===== config.mk =====
export PLATFORM = asap7
export DESIGN_NAME = z2_autoconfig_multi
export DESIGN_NICKNAME = d
export VERILOG_FILES = /design/src/rtl/z2_ac_pkg.sv /design/src/rtl/z2_autoconfig_rom.sv /design/src/rtl/z2_autoconfig_multi.sv
export SDC_FILE = /design/constraint.sdc
export NUM_CORES = 1
export LEC_CHECK = 0
export BUFFER_PORTS_ARGS = -buffer_cell BUFx2_ASAP7_75t_R
export CORE_AREA = 1 1 9.7 9.9
export CORNER = BC
export CTS_BUF_LIST = BUFx16f_ASAP7_75t_R
export CTS_CLUSTER_DIAMETER = 40
export CTS_CLUSTER_SIZE = 16
export DETAILED_ROUTE_END_ITERATION = 12
export DIE_AREA = 0 0 10.7 10.9
export GPL_ROUTABILITY_DRIVEN = 1
export PLACE_DENSITY = 0.67
export SKIP_LAST_GASP = 1
export SYNTH_ARGS = -nofsm -noshare
export SYNTH_HDL_FRONTEND = slang
export SYNTH_HIERARCHICAL = 1
export SYNTH_MINIMUM_KEEP_SIZE = 0
export SYNTH_SLANG_ARGS = --single-unit

===== constraint.sdc =====
# times in ps, capacitances in fF
create_clock -name CLK -period 420 [get_ports CLK]
set_clock_uncertainty 15 [all_clocks]
set_input_delay 126 -clock CLK [delete_from_list [all_inputs] [get_ports CLK]]
set_output_delay 126 -clock CLK [all_outputs]
set_load 5 [all_outputs]

===== src/rtl/z2_ac_pkg.sv =====
// Shared definitions for the Zorro II autoconfig engine.
//  - Expansion-ROM register offsets, as seen on ADDR[8:1].
//  - FSM state type.
//  - Helper functions: Zorro II size code and floor(log2).
package z2_ac_pkg;

    localparam logic [7:0] ER_TYPE   = 8'h00;
    localparam logic [7:0] ER_SIZE   = 8'h01;
    localparam logic [7:0] ER_BASE   = 8'h24;
    localparam logic [7:0] ER_SHUTUP = 8'h26;

    // Width of the slot-count arithmetic (capacity, block size, base offset).
    localparam int CAP_W = 8;

    typedef enum logic [1:0] {
        INIT     = 2'd0,
        OFFER    = 2'd1,
        WAIT_END = 2'd2,
        DONE     = 2'd3
    } ac_state_e;

    // Zorro II er_Type size field, indexed by log2 of the size in MB.
    function automatic logic [3:0] size_code(input logic [2:0] log2_mb);
        logic [3:0] code;
        case (log2_mb)
            3'd3:    code = 4'h0;
            3'd2:    code = 4'h7;
            3'd1:    code = 4'h6;
            3'd0:    code = 4'h5;
            default: code = 4'h0;
        endcase
        return code;
    endfunction

    // Index of the highest set bit; 0 when the value is 0.
    function automatic logic [2:0] floor_log2(input logic [CAP_W-1:0] v);
        logic [2:0] r;
        r = 3'd0;
        for (int i = 0; i < CAP_W; i++) begin
            if (v[i]) begin
                r = 3'(i);
            end else begin
                r = r;
            end
        end
        return r;
    endfunction

endpackage


===== src/rtl/z2_autoconfig_rom.sv =====
// Combinational autoconfig ROM nibble mux.
// Ports:
//  reg_addr  in  8  register index (bus ADDR[8:1])
//  offer     in  3  log2(MB) of the block currently offered
//  nibble    out 4  value for DBUS[15:12]; everything except er_Type is inverted
module z2_autoconfig_rom
    import z2_ac_pkg::*;
#(
    parameter logic [15:0] MFG_ID  = 16'h07DB,
    parameter logic [7:0]  PROD_ID = 8'h02,
    parameter logic [31:0] SERIAL  = 32'd421
) (
    input  logic [7:0] reg_addr,
    input  logic [2:0] offer,
    output logic [3:0] nibble
);

    // Register index to nibble; unlisted registers read as all ones.
    always_comb begin
        nibble = 4'hF;
        case (reg_addr)
            ER_TYPE: nibble = 4'hE;
            ER_SIZE: nibble = size_code(offer);
            8'h02:   nibble = ~PROD_ID[7:4];
            8'h03:   nibble = ~PROD_ID[3:0];
            8'h04:   nibble = ~4'h8;
            8'h05:   nibble = ~4'h0;
            8'h08:   nibble = ~MFG_ID[15:12];
            8'h09:   nibble = ~MFG_ID[11:8];
            8'h0A:   nibble = ~MFG_ID[7:4];
            8'h0B:   nibble = ~MFG_ID[3:0];
            8'h0C:   nibble = ~SERIAL[31:28];
            8'h0D:   nibble = ~SERIAL[27:24];
            8'h0E:   nibble = ~SERIAL[23:20];
            8'h0F:   nibble = ~SERIAL[19:16];
            8'h10:   nibble = ~SERIAL[15:12];
            8'h11:   nibble = ~SERIAL[11:8];
            8'h12:   nibble = ~SERIAL[7:4];
            8'h13:   nibble = ~SERIAL[3:0];
            default: nibble = 4'hF;
        endcase
    end

endmodule


===== src/rtl/z2_autoconfig_multi.sv =====
// Zorro II autoconfig engine for the FastRAM boards.
// Offers a power-of-two RAM block, shrinks the offer on each shut-up and can
// optionally re-offer leftover capacity. Produces a 1MB slot map of
// $200000-$9FFFFF for the DRAM decoder. Bus strobes are synchronised to CLK.
// Ports:
//  CLK, RESETn            clock, async active-low reset
//  ASn, UDSn, RWn         68k bus strobes / direction (strobes async)
//  CFGINn, CFGOUTn        autoconfig daisy chain
//  ADDR[23:1], DIN[3:0]   bus address, DBUS[15:12] on writes
//  DOUT[3:0], DOUT_EN     read nibble and its tristate enable
//  LIMIT_LOG2[1:0]        capacity jumper, sampled once after reset
//  SLOT_MAP[SLOTS-1:0]    1 = slot decoded as our RAM
//  CONFIGURED, CFG_ERR    block accepted / bad base written (sticky)
module z2_autoconfig_multi
    import z2_ac_pkg::*;
#(
    parameter logic [15:0] MFG_ID      = 16'h07DB,
    parameter logic [7:0]  PROD_ID     = 8'h02,
    parameter logic [31:0] SERIAL      = 32'd421,
    parameter int          MAX_LOG2    = 3,
    parameter int          MIN_LOG2    = 0,
    parameter int          SPLIT_OFFER = 0,
    parameter int          SLOTS       = 8
) (
    input  logic             CLK,
    input  logic             RESETn,
    input  logic             ASn,
    input  logic             UDSn,
    input  logic             RWn,
    input  logic             CFGINn,
    input  logic [23:1]      ADDR,
    input  logic [3:0]       DIN,
    output logic [3:0]       DOUT,
    output logic             DOUT_EN,
    input  logic [1:0]       LIMIT_LOG2,
    output logic             CFGOUTn,
    output logic [SLOTS-1:0] SLOT_MAP,
    output logic             CONFIGURED,
    output logic             CFG_ERR
);

    logic             as_meta_r, as_sync_r;
    logic             uds_meta_r, uds_sync_r, uds_prev_r;
    ac_state_e        state_r, state_nxt_s;
    logic [2:0]       offer_r, offer_nxt_s;
    logic [CAP_W-1:0] cap_r, cap_nxt_s;
    logic [SLOTS-1:0] slot_map_r, slot_map_nxt_s;
    logic             configured_r, configured_nxt_s;
    logic             cfg_err_r, cfg_err_nxt_s;
    logic             cfgout_n_r, cfgout_n_nxt_s;
    logic [3:0]       dout_r, dout_nxt_s;
    logic             dout_en_r, dout_en_nxt_s;
    logic             act_done_r, act_done_nxt_s;

    logic             ac_hit_s, strobe_s;
    logic [7:0]       reg_s;
    logic [2:0]       eff_max_s;
    logic [CAP_W-1:0] size_s, base_off_s, cap_after_s;
    logic             base_ok_s;
    logic [SLOTS-1:0] mask_s;
    logic [3:0]       rom_nibble_s;
    logic             unused_addr_s;

    assign unused_addr_s = ^ADDR[15:9];

    z2_autoconfig_rom #(
        .MFG_ID  (MFG_ID),
        .PROD_ID (PROD_ID),
        .SERIAL  (SERIAL)
    ) u_rom (
        .reg_addr (reg_s),
        .offer    (offer_r),
        .nibble   (rom_nibble_s)
    );

    // Two-flop synchronisers for the bus strobes plus UDSn history for edge detection.
    always_ff @(posedge CLK or negedge RESETn) begin
        if (!RESETn) begin
            as_meta_r  <= 1'b1;
            as_sync_r  <= 1'b1;
            uds_meta_r <= 1'b1;
            uds_sync_r <= 1'b1;
            uds_prev_r <= 1'b1;
        end else begin
            as_meta_r  <= ASn;
            as_sync_r  <= as_meta_r;
            uds_meta_r <= UDSn;
            uds_sync_r <= uds_meta_r;
            uds_prev_r <= uds_sync_r;
        end
    end

    // Bus decode, base-address legality and the slot mask of the current offer.
    always_comb begin
        reg_s     = ADDR[8:1];
        // CFGOUTn is still high while we own the chain, so this only hits before DONE.
        ac_hit_s  = (ADDR[23:16] == 8'hE8) && !CFGINn && cfgout_n_r;
        // One action per AS cycle: act_done_r blocks later UDSn falls in the same cycle.
        strobe_s  = uds_prev_r && !uds_sync_r && !as_sync_r && !act_done_r &&
                    ac_hit_s && (state_r == OFFER);
        eff_max_s = (3'(MAX_LOG2) < {1'b0, LIMIT_LOG2}) ? 3'(MAX_LOG2) : {1'b0, LIMIT_LOG2};
        size_s      = 8'd1 << offer_r;
        base_off_s  = {4'd0, DIN} - 8'd2;
        cap_after_s = cap_r - size_s;
        // Base nibbles 0/1 are outside the slot window and are rejected before the wrap.
        base_ok_s   = (DIN >= 4'd2) &&
                      ((base_off_s & (size_s - 8'd1)) == 8'd0) &&
                      ((base_off_s + size_s) <= 8'(SLOTS));
        mask_s = '0;
        for (int i = 0; i < SLOTS; i++) begin
            if ((i >= int'(base_off_s)) && (i < (int'(base_off_s) + int'(size_s)))) begin
                mask_s[i] = 1'b1;
            end else begin
                mask_s[i] = 1'b0;
            end
        end
    end

    // Next-state and next-output logic of the autoconfig FSM.
    always_comb begin
        state_nxt_s      = state_r;
        offer_nxt_s      = offer_r;
        cap_nxt_s        = cap_r;
        slot_map_nxt_s   = slot_map_r;
        configured_nxt_s = configured_r;
        cfg_err_nxt_s    = cfg_err_r;
        cfgout_n_nxt_s   = cfgout_n_r;
        dout_nxt_s       = dout_r;
        dout_en_nxt_s    = ac_hit_s && RWn && !as_sync_r && !uds_sync_r && (state_r == OFFER);

        if (as_sync_r) begin
            act_done_nxt_s = 1'b0;
        end else if (strobe_s) begin
            act_done_nxt_s = 1'b1;
        end else begin
            act_done_nxt_s = act_done_r;
        end

        case (state_r)
            INIT: begin
                cap_nxt_s   = 8'd1 << eff_max_s;
                offer_nxt_s = eff_max_s;
                state_nxt_s = OFFER;
            end
            OFFER: begin
                if (strobe_s && RWn) begin
                    dout_nxt_s = rom_nibble_s;
                end else if (strobe_s && (reg_s == ER_BASE)) begin
                    if (base_ok_s) begin
                        slot_map_nxt_s   = slot_map_r | mask_s;
                        configured_nxt_s = 1'b1;
                    end else begin
                        cfg_err_nxt_s = 1'b1;
                    end
                    // A rejected base still consumes the offer so a split never loops.
                    cap_nxt_s = cap_after_s;
                    if ((SPLIT_OFFER != 0) && (cap_after_s >= (8'd1 << MIN_LOG2))) begin
                        offer_nxt_s = floor_log2(cap_after_s);
                    end else begin
                        state_nxt_s = WAIT_END;
                    end
                end else if (strobe_s && (reg_s == ER_SHUTUP)) begin
                    if (offer_r > 3'(MIN_LOG2)) begin
                        offer_nxt_s = offer_r - 3'd1;
                    end else begin
                        state_nxt_s = WAIT_END;
                    end
                end else begin
                    state_nxt_s = OFFER;
                end
            end
            WAIT_END: begin
                // Level test: a write taken on the same CLK as the AS rise still ends here.
                if (as_sync_r) begin
                    cfgout_n_nxt_s = 1'b0;
                    state_nxt_s    = DONE;
                end else begin
                    state_nxt_s = WAIT_END;
                end
            end
            DONE: begin
                state_nxt_s = DONE;
            end
            default: begin
                state_nxt_s = INIT;
            end
        endcase
    end

    // State register and registered outputs.
    always_ff @(posedge CLK or negedge RESETn) begin
        if (!RESETn) begin
            state_r      <= INIT;
            offer_r      <= 3'(MAX_LOG2);
            cap_r        <= 8'd1 << MAX_LOG2;
            slot_map_r   <= '0;
            configured_r <= 1'b0;
            cfg_err_r    <= 1'b0;
            cfgout_n_r   <= 1'b1;
            dout_r       <= 4'hF;
            dout_en_r    <= 1'b0;
            act_done_r   <= 1'b0;
        end else begin
            state_r      <= state_nxt_s;
            offer_r      <= offer_nxt_s;
            cap_r        <= cap_nxt_s;
            slot_map_r   <= slot_map_nxt_s;
            configured_r <= configured_nxt_s;
            cfg_err_r    <= cfg_err_nxt_s;
            cfgout_n_r   <= cfgout_n_nxt_s;
            dout_r       <= dout_nxt_s;
            dout_en_r    <= dout_en_nxt_s;
            act_done_r   <= act_done_nxt_s;
        end
    end

    assign DOUT       = dout_r;
    assign DOUT_EN    = dout_en_r;
    assign CFGOUTn    = cfgout_n_r;
    assign SLOT_MAP   = slot_map_r;
    assign CONFIGURED = configured_r;
    assign CFG_ERR    = cfg_err_r;

endmodule


# [Word level (Yosys, flattened, before mapping)]
# Index checks and enable logic that the tools add are counted.
# W data, S select, Z words.
[op_classes] eq_ne=22 n_addsub=5 n_reduce_logical=41 bitwise_logic=4 div=0 shift=1 n_lt_le_gt_ge=19 n_mux=23 multipliers=0
[ops] operator="$lt A4 B32 Y1 const A" count=3
[ops] operator="$lt A3 B32 Y1 const A" count=2
[ops] operator="$pmux W4 S9" count=1
[ops] operator="$ge A3 B8 Y1 const A" count=4
[ops] operator="$lt A1 B32 Y1 const A" count=1
[ops] operator="$lt A2 B32 Y1 const A" count=1
[ops] operator="$eq A8 B4 Y1 const B" count=3
[ops] operator="$eq A8 B5 Y1 const B" count=3
[ops] operator="$logic_and A1 B1 Y1" count=24
[ops] operator="$eq A8 B6 Y1 const B" count=2
[ops] operator="$ge A1 B8 Y1 const A" count=2
[ops] operator="$ge A2 B8 Y1 const A" count=2
[ops] operator="$logic_not A8 Y1" count=2
[ops] operator="$mux W3" count=4
[ops] operator="$mux W1" count=11
[ops] operator="$add A8 B8 Y9" count=1
[ops] operator="$lt A3 B9 Y1 const A" count=1
[ops] operator="$pmux W3 S3" count=1
[ops] operator="$add A8 B8 Y8" count=1
[ops] operator="$and A8 B8 Y8" count=1
[ops] operator="$eq A8 B1 Y1 const B" count=1
[ops] operator="$eq A8 B2 Y1 const B" count=1
[ops] operator="$eq A8 B3 Y1 const B" count=1
[ops] operator="$eq A8 B8 Y1 const B" count=1
[ops] operator="other kinds (27)" count=41
[word_totals] latch_bits=0 memories=0 register_bits=27 output_inout_bits=16 inputBits=35 ramBits=0 rom_bits=0

# [Longest topological paths before layout]
# Gate-level depths: netlist of the first run.
[depth] word_depth=11 ltp_mapped=9

# [Modules after synthesis]
# Netlist of the first run, hierarchy kept.
[modules_own_cells] mod="z2_autoconfig_multi" cells_each=211 instances=1 seq_area_each_um2=10.235 area_per_inst_um2=28.052
[modules_own_cells] mod="z2_autoconfig_rom" cells_each=53 instances=1 seq_area_each_um2=0.000 area_per_inst_um2=4.709

# [Least setup slack after synthesis of the first run]
# Ideal clock, no wire load.
[synth_path] kind="input to register" startpoint="input port DIN[1]" endpoint="register slot_map_r[2] (netlist: SLOT_MAP[2])" arrival_time_ps=334.7 path_slack_ps=55.5 required_time_ps=390.2 setup_time_ps=14.8 cell_stages=9 path_cell_list="BUFx6f -> BUFx4f -> INVx2 -> AND2x2 -> FAx1 -> OA21x2 -> OA31x2 -> AND4x2 -> AO31x2"
[synth_via] elab_chain_cells=6
[synth_rtl] item="start, declared" line="z2_autoconfig_multi.sv:32" source="input logic [3:0] DIN,"
[synth_rtl] item="$sub A4 B2 Y5" line="z2_autoconfig_multi.sv:103" source="base_off_s = {4'd0, DIN} - 8'd2;"
[synth_rtl] item="$add A8 B8 Y9 or $and A8 B8 Y8 (tied branches)" line="z2_autoconfig_multi.sv:111, z2_autoconfig_multi.sv:107"
[synth_rtl] item="$lt A3 B32 Y1 or $logic_not A8 Y1 (tied branches)" line="z2_autoconfig_multi.sv:111, z2_autoconfig_multi.sv:107"
[synth_rtl] item="$logic_and A1 B1 Y1, on equally long branches" line="z2_autoconfig_multi.sv:111, z2_autoconfig_multi.sv:106"
[synth_rtl] item="$mux W1 or $logic_and A1 B1 Y1 (tied branches)" line="z2_autoconfig_multi.sv:111, z2_autoconfig_multi.sv:107"
[synth_rtl] item="$or A8 B8 Y8 or $reduce_and A4 Y1 (tied branches)"
[synth_rtl] item="end signal, assigned" line="z2_autoconfig_multi.sv:207" source="slot_map_r <= slot_map_nxt_s;"
[synth_rtl] item="end, declared" line="z2_autoconfig_multi.sv:47" source="logic [SLOTS-1:0] slot_map_r, slot_map_nxt_s;"
# Parallel ways exist; a longest one is shown, timed or not.
# A chain may end at the register's enable or synchronous reset.

# [Worst setup path in the final report of the first run]
[layout_path] startpoint="input port DIN[0]" endpoint="register slot_map_r[2] (netlist: SLOT_MAP[2])"
# Same word-level chain as after synthesis.

==> flow_summary.ini, run 1 <==
[run_status]
status = completed

[clocking]
cts_setup_buffers = 0
cts_sinks = 27
cts_tree = done
numCtsBuffers = 3
clkTransAtPathRegs_ps = 11
hold_buffers = 0
ctsResizeCount = 0
htreeDepth = 1
cts_buffer_depth = 2
clk_latency_ps = 30
cts_root_buffer = BUFx16f

[timing]
worst_slew_pin_slew_ps = 107
rsz0062_at_grt = false
setup_viol_count_final = 0
final.period_utilization_pct = 87.5
timing.final.hold_violations = 0
slew_headroom_pct = 66.7
fin_crit_ps = 367
slew_viol_final = 0
hold_slack_ps = 16.5
fin_tns_setup_ps = 0
max_freq_mhz = 2720

[place]
placed_area_um2 = 37.9
numPortBuffers = 43
hpwl_um = 497
routabilityCongestion = 0.551
place_inst = 387

[critical_path]
ff2ff_path_depth = 8
path_cells = BUFx2, INVx1, AOI21x1, AND2x2, FAx1, OA21x2, OA31x2, AND4x2, AO31x2
path_max_fanout = 6
cp-startpoint = DIN[0]
ff2ff_setup_slack_ps = 86
crit_path_start_kind = input pin
worst_setup_path_end_kind = flop
worstPathArrival_ps = 367
max_stage_delay_ps = 62
crit_buf_inv = 2
cp.depth = 9
path_class = in -> reg
r2r_end = SLOT_MAP[2]
critPathSlowestCell = FAx1
cpLargestDelayFamily = compound AO/OA/AOI/OAI gates
r2r-start = offer_r[1]
crit_required_ps = 420

[worst_hold_path]
hp-class = reg -> reg
holdPathEnd = uds_sync_r
whs_path_depth = 1
hp-start = uds_meta_r

[flow_run]
cap_violations = 0

[cells_and_area]
syn2layout_area_growth_pct = 18.8
fillCellCount = 425
layout-drive-gt1-share_pct = 33.3
layout_commonest_cell = INVx1
multi_input_area_um2 = 19.0
finalNonFillerCells = 391
final_cell_mix = 49 x INVx1, 43 x BUFx2, 27 x DFFASRHQNx1, 27 x TIEHIx1, 17 x NAND2x1
diodes = 0
finalNetCount = 364
regArea_um2 = 10.2
design_area_um2 = 38.9

[floorplan]
chipWidth_um = 10.7
start_util_pct = 43.9
core-area_um2 = 74.6
pin_count = 51
rows = 32
dieArea_um2 = 117
dieHeight_um = 10.9

[drt]
drt_iter0_drc = 52
drc_errors = 0
vias = 2552
ant_nets = 0
m2Wirelength_um = 244
first_pass_iters = 3
wl_per_cell_um = 1.60
wl_um = 624
wl_m3_um = 301
wl_m4_um = 51
via_per_inst = 6.53

[yosys]
synth_xor_area_share_pct = 2.94
yosysSeqAreaShare_pct = 31.2
synth_area_um2 = 32.8
yosysTopAreaCellShare_pct = 31.2
yosys_warnings = 33
syn-instance-count = 264
yosysTopAreaCell = DFFASRHQNx1
synth.distinct_cells = 40
synth_ff_type = DFFASRHQNx1
yosys.area_share.adder_pct = 0.623
synth_compound_area_share_pct = 20.2
synthArstFlopShare_pct = 100
synth_seq_cells = 27
synth_comb_area_leader = simple AND/OR/NAND/NOR gates
synth-simple-area-share_pct = 34.1
yosys-top-cells-area = DFFASRHQNx1 31%, INVx1 6.5%, NAND2x1 4.5%
postSynthAreaPerCell_um2 = 0.124

[global_route]
grtUsageTotal_pct = 6.58
grt_max_degree = 28
grt_overflow = 0
grt_pass1_wl_um = 1040
grt_pass1_vias = 2403

[power_and_ir_drop]
p_per_area_nw_per_um2 = 5410
worst_ir_drop_vdd_v = 0.00233
power.leakage_uw = 0.0218
==> per-layer routing <==
layer | track usage [%] | part of all wire [%] | up-vias
M1 | - | - | 1015
M2 | 15.2 | 39 | 1382
M3 | 13.0 | 48 | 129
M4 | 1.49 | 8.2 | 26
M5 | 2.44 | 4.2 | 0
M6 | 0 | 0 | 0
M7 | 0 | 0 | -
==> logic make-up after synthesis <==
group           after synthesis
compound gates               52
xor+xnor                      6
fa+ha+maj                     1
buf+inv                      64
flops                        27
other cells                   1
simple gates                113
==> worst max-delay path by stage <==
stage | endpoint | slack, ps
finish | SLOT_MAP[2] | 53
floorplan | SLOT_MAP[2] | 55
detailed placement | SLOT_MAP[2] | 25
global placement | SLOT_MAP[2] | 28
global route | SLOT_MAP[2] | 46
CTS | SLOT_MAP[2] | 55
==> final cells by class <==
type	instances	area share, %
clock buffer	3	2.47
sequential	27	26.3
timing repair buffer	45	8.51
tap	64	4.80
multi-input combinational	172	48.7
tie	27	3.03
inverter	52	5.96
clock inverter	1	0.225
==> through the flow <==
step | total power, uW | utilization (%) | worst slack (ps)
after global placement | 107 | 50.7 | 28.4
after detailed placement | 108 | 50.7 | 24.7
final | 211 | 52.1 | 52.6
after floorplan | 97.4 | - | 55.5
after CTS | 211 | 52.1 | 54.6
after global routing | 215 | 52.1 | 46.4
==> cells in the mapped netlist, types with 2 or more instances <==
library cell	count
AOI21x1	3
INVx2	3
OA211x2	5
INVx1	49
AND2x2	13
XNOR2x2	6
NOR2x1	9
OAI21x1	4
NAND3x1	3
AO21x1	14
AO31x2	5
OR4x1	14
AND3x1	10
OA21x2	10
BUFx2	5
BUFx4f	2
OR2x2	6
AO32x1	2
NAND2x1	17
AND5x1	4
AND4x1	8
BUFx6f	3
OR3x1	12
OR5x1	7
OR4x2	2
AND4x2	3
NOR3x1	3
BUFx3	2
OA31x2	3
DFFASRHQNx1	27
==> sequential cells by signal, indices dropped and copies added (netlist names) <==
| signal | flops |
|---|---|
| DOUT | 4 |
| SLOT_MAP | 8 |
| uds_prev_r | 1 |
| act_done_r | 1 |
| CFGOUTn | 1 |
| uds_meta_r | 1 |
| offer_r | 3 |
| uds_sync_r | 1 |
| CONFIGURED | 1 |
| as_meta_r | 1 |
| DOUT_EN | 1 |
| state_r | 2 |
| CFG_ERR | 1 |
| as_sync_r | 1 |
==> report_power, final <==
part	switching (uW)	total [uW]	internal, uW
clock	37.3	104	66.9
combinational	23.2	39.2	16.0
sequential	0.439	67.2	66.8
(Power assumes the default switching activity.)
==> run 2, diff against run 1 <==
- CORE_AREA: 1 1 9.7 9.9 -> 1 1 10.2 9.5
- DIE_AREA: 0 0 10.7 10.9 -> 0 0 11.2 10.5
- HOLD_SLACK_MARGIN: not set -> 3.0
- SYNTH_HIERARCHICAL: 1 -> not set
- SYNTH_MINIMUM_KEEP_SIZE: 0 -> not set
==> run 2 against run 1 <==
Against the previous run:
- setup slack got worse by 8.6 ps
- combinational power increased by 7.9%
- hold slack about the same
- design area increased by 1.9%
- count of clock-buffer cells in the layout unchanged
- synthesized cell count increased by 5.3%
- critical path depth increased by 3
- highest routed layer unchanged
==> flow_summary.ini, run 2 <==
[timing]
fin_crit_ps = 376
worst_slew_pin_slew_ps = 100
final.period_utilization_pct = 89.5
rsz0062_at_grt = false
slew_viol_final = 0
timing.final.hold_violations = 0
max_freq_mhz = 2660
slew_headroom_pct = 68.6
setup_viol_count_final = 0
fin_tns_setup_ps = 0

[flow_run]
cap_violations = 0

[clocking]
cts_buffer_depth = 2
numCtsBuffers = 3
clkTransAtPathRegs_ps = 11
htreeDepth = 1
clk_latency_ps = 30
cts_tree = done
cts_root_buffer = BUFx16f
cts_sinks = 27
cts_setup_buffers = 0
ctsResizeCount = 0
hold_buffers = 0

[critical_path]
crit_path_start_kind = input pin
ff2ff_path_depth = 12
worst_setup_path_end_kind = flop
critPathSlowestCell = AND4x1
crit_required_ps = 422
cp-startpoint = DIN[0]
crit_top_cell = AO21x1
ff2ff_setup_slack_ps = 83
r2r_end = SLOT_MAP[3]
path_cells = BUFx2, INVx1, AO21x1, OR2x2, FAx1, INVx1, AO21x1, AO21x1, OR4x1, NAND2x2, AND4x1, AO31x2
max_stage_delay_ps = 42
r2r-start = offer_r[1]
path_class = in -> reg
path_max_fanout = 6
worstPathArrival_ps = 378

[yosys]
synth_ff_type = DFFASRHQNx1
synthArstFlopShare_pct = 100
synth_xor_area_share_pct = 2.88
yosysTopAreaCell = DFFASRHQNx1
syn-instance-count = 278
yosys-top-cells-area = DFFASRHQNx1 31%, AO21x1 7.3%, INVx1 6.2%
yosysMostFrequentCell = INVx1
synth_area_um2 = 33.4
synth-simple-area-share_pct = 32.3
synth_compound_area_share_pct = 23.2
yosys.area_share.adder_pct = 0.612
synthTopCellsByCount = 47 x INVx1, 28 x AO21x1, 27 x DFFASRHQNx1, 23 x OR3x1, 18 x NAND2x1
synth_comb_area_leader = simple AND/OR/NAND/NOR gates
synth.distinct_cells = 36
yosysTopAreaCellShare_pct = 30.7
yosys_warnings = 1
synth_seq_cells = 27
yosysSeqAreaShare_pct = 30.7
postSynthAreaPerCell_um2 = 0.120

[power_and_ir_drop]
combinationalPowerShare_pct = 20.2
intPower_uw = 149
seq_power_share_pct = 31.2
p_per_area_nw_per_um2 = 5270
power.share.switching_pct = 28.9
p_clk_share_pct = 48.6
power.leakage_uw = 0.0229
worst_ir_drop_vdd_v = 0.00232
power.switching_uw = 60.5

[drt]
wl_per_cell_um = 1.55
wl_um = 627
vias = 2578
ant_nets = 0
via_per_inst = 6.38
drt_iter0_drc = 47
first_pass_iters = 3
drc_errors = 0

[place]
routabilityCongestion = 0.555
hpwl_um = 512
numPortBuffers = 43
place_inst = 400

[worst_hold_path]
hp-start = as_meta_r
hp-class = reg -> reg
holdPathEnd = as_sync_r
whs_path_depth = 1

[floorplan]
rows = 31
pin_count = 51
chipWidth_um = 11.2
dieHeight_um = 10.5
start_util_pct = 43.7
dieArea_um2 = 118
core-area_um2 = 76.4

[cells_and_area]
largest_reg_flops = 8
diodes = 0
final_cell_mix = 47 x INVx1, 43 x BUFx2, 28 x AO21x1
regArea_um2 = 10.2
fillCellCount = 466
layout_commonest_cell = INVx1
final_core_util_pct = 51.9
multi_input_area_um2 = 19.7
finalNetCount = 379
finalNonFillerCells = 404
syn2layout_area_growth_pct = 18.9
layout-drive-gt1-share_pct = 31.9

[global_route]
grt_overflow = 0
grt_max_degree = 28
grt_pass1_vias = 2453
grt_pass1_wl_um = 1050
grtUsageTotal_pct = 6.70

[run_status]
status = completed
==> run 2: cell types whose count changed after synthesis, sizes merged, moves of 5 or more <==
| cell | change |
|---|---|
| NOR2 | +5 |
| AND2 | -6 |
| INV | -5 |
| OR4 | -9 |
| OR2 | +8 |
| OR3 | +10 |
| AO21 | +14 |
==> run 2: layer usage <==
layer / wire, um / part of all wire (%) / vias up / global-route usage [%]
M1: - / - / 1044 / -
M2: 249 / 40 / 1388 / 14.8
M3: 303 / 48 / 125 / 13.6
M4: 55 / 8.8 / 21 / 2.36
M5: 18 / 2.9 / 0 / 1.75
M6: 0 / 0 / 0 / 0
M7: 0 / 0 / - / 0
==> run 2: how the worst max path moves through the flow <==
stage	depth (start not counted)	slack, ps	end
after floorplan	13	17	SLOT_MAP[2]
after global placement	12	16	SLOT_MAP[4]
after detailed placement	12	14	SLOT_MAP[3]
after CTS	12	44	SLOT_MAP[3]
after global routing	12	34	SLOT_MAP[3]
final	12	44	SLOT_MAP[3]
==> run 2: cell families (layout without fill, tap and decap cells) <==
group / Yosys count / count (layout)
DFF: 27 / 27
xor gates and xnor gates: 6 / 6
buffers and inverters: 62 / 100
other: 1 / 27
and+or+nand+nor: 114 / 114
AOI/OAI and AO/OA: 67 / 67
adders and majority gates: 1 / 1
==> run 2: power groups by stage <==
stage | Sequential, uW | Combinational (uW) | Clock, uW
after floorplan | 66.5 | 31.9 | 0
after global placement | 66.6 | 41.7 | 0
after detailed placement | 66.7 | 42.0 | 0
after CTS | 65.4 | 42.1 | 103
after global routing | 65.3 | 44.3 | 106
final | 65.2 | 42.3 | 102
==> run 2: worst max-delay path, delay by kind of cell <==
| family | cells | cell delay, ps |
|---|---|---|
| buffers and inverters | 3 | 39 |
| adder cells (fa/ha/maj) | 1 | 21 |
| AO/OA/AOI/OAI | 4 | 74 |
| AND/OR/NAND/NOR | 4 | 115 |
==> run 2: stage by stage <==
step	total power, uW	hold WS, ps	instance area [um^2]	worst slack (ps)
after CTS	210	17.2	39.7	43.6
after global routing	215	17.5	39.7	33.6
after floorplan	98.4	15.8	34.5	16.9
after global placement	108	16.4	38.7	16.0
final	209	16.4	39.7	44.0
after detailed placement	109	16.9	38.7	13.7
==> run 2: final cells by class <==
type / instances / area share [%]
Clock inverter: 1 / 0.147
Inverter: 47 / 5.18
Tie cell: 27 / 2.98
Clock buffer: 3 / 2.43
Tap cell: 62 / 4.56
Multi-Input combinational cell: 188 / 49.7
Timing Repair Buffer: 49 / 9.22
Sequential cell: 27 / 25.8
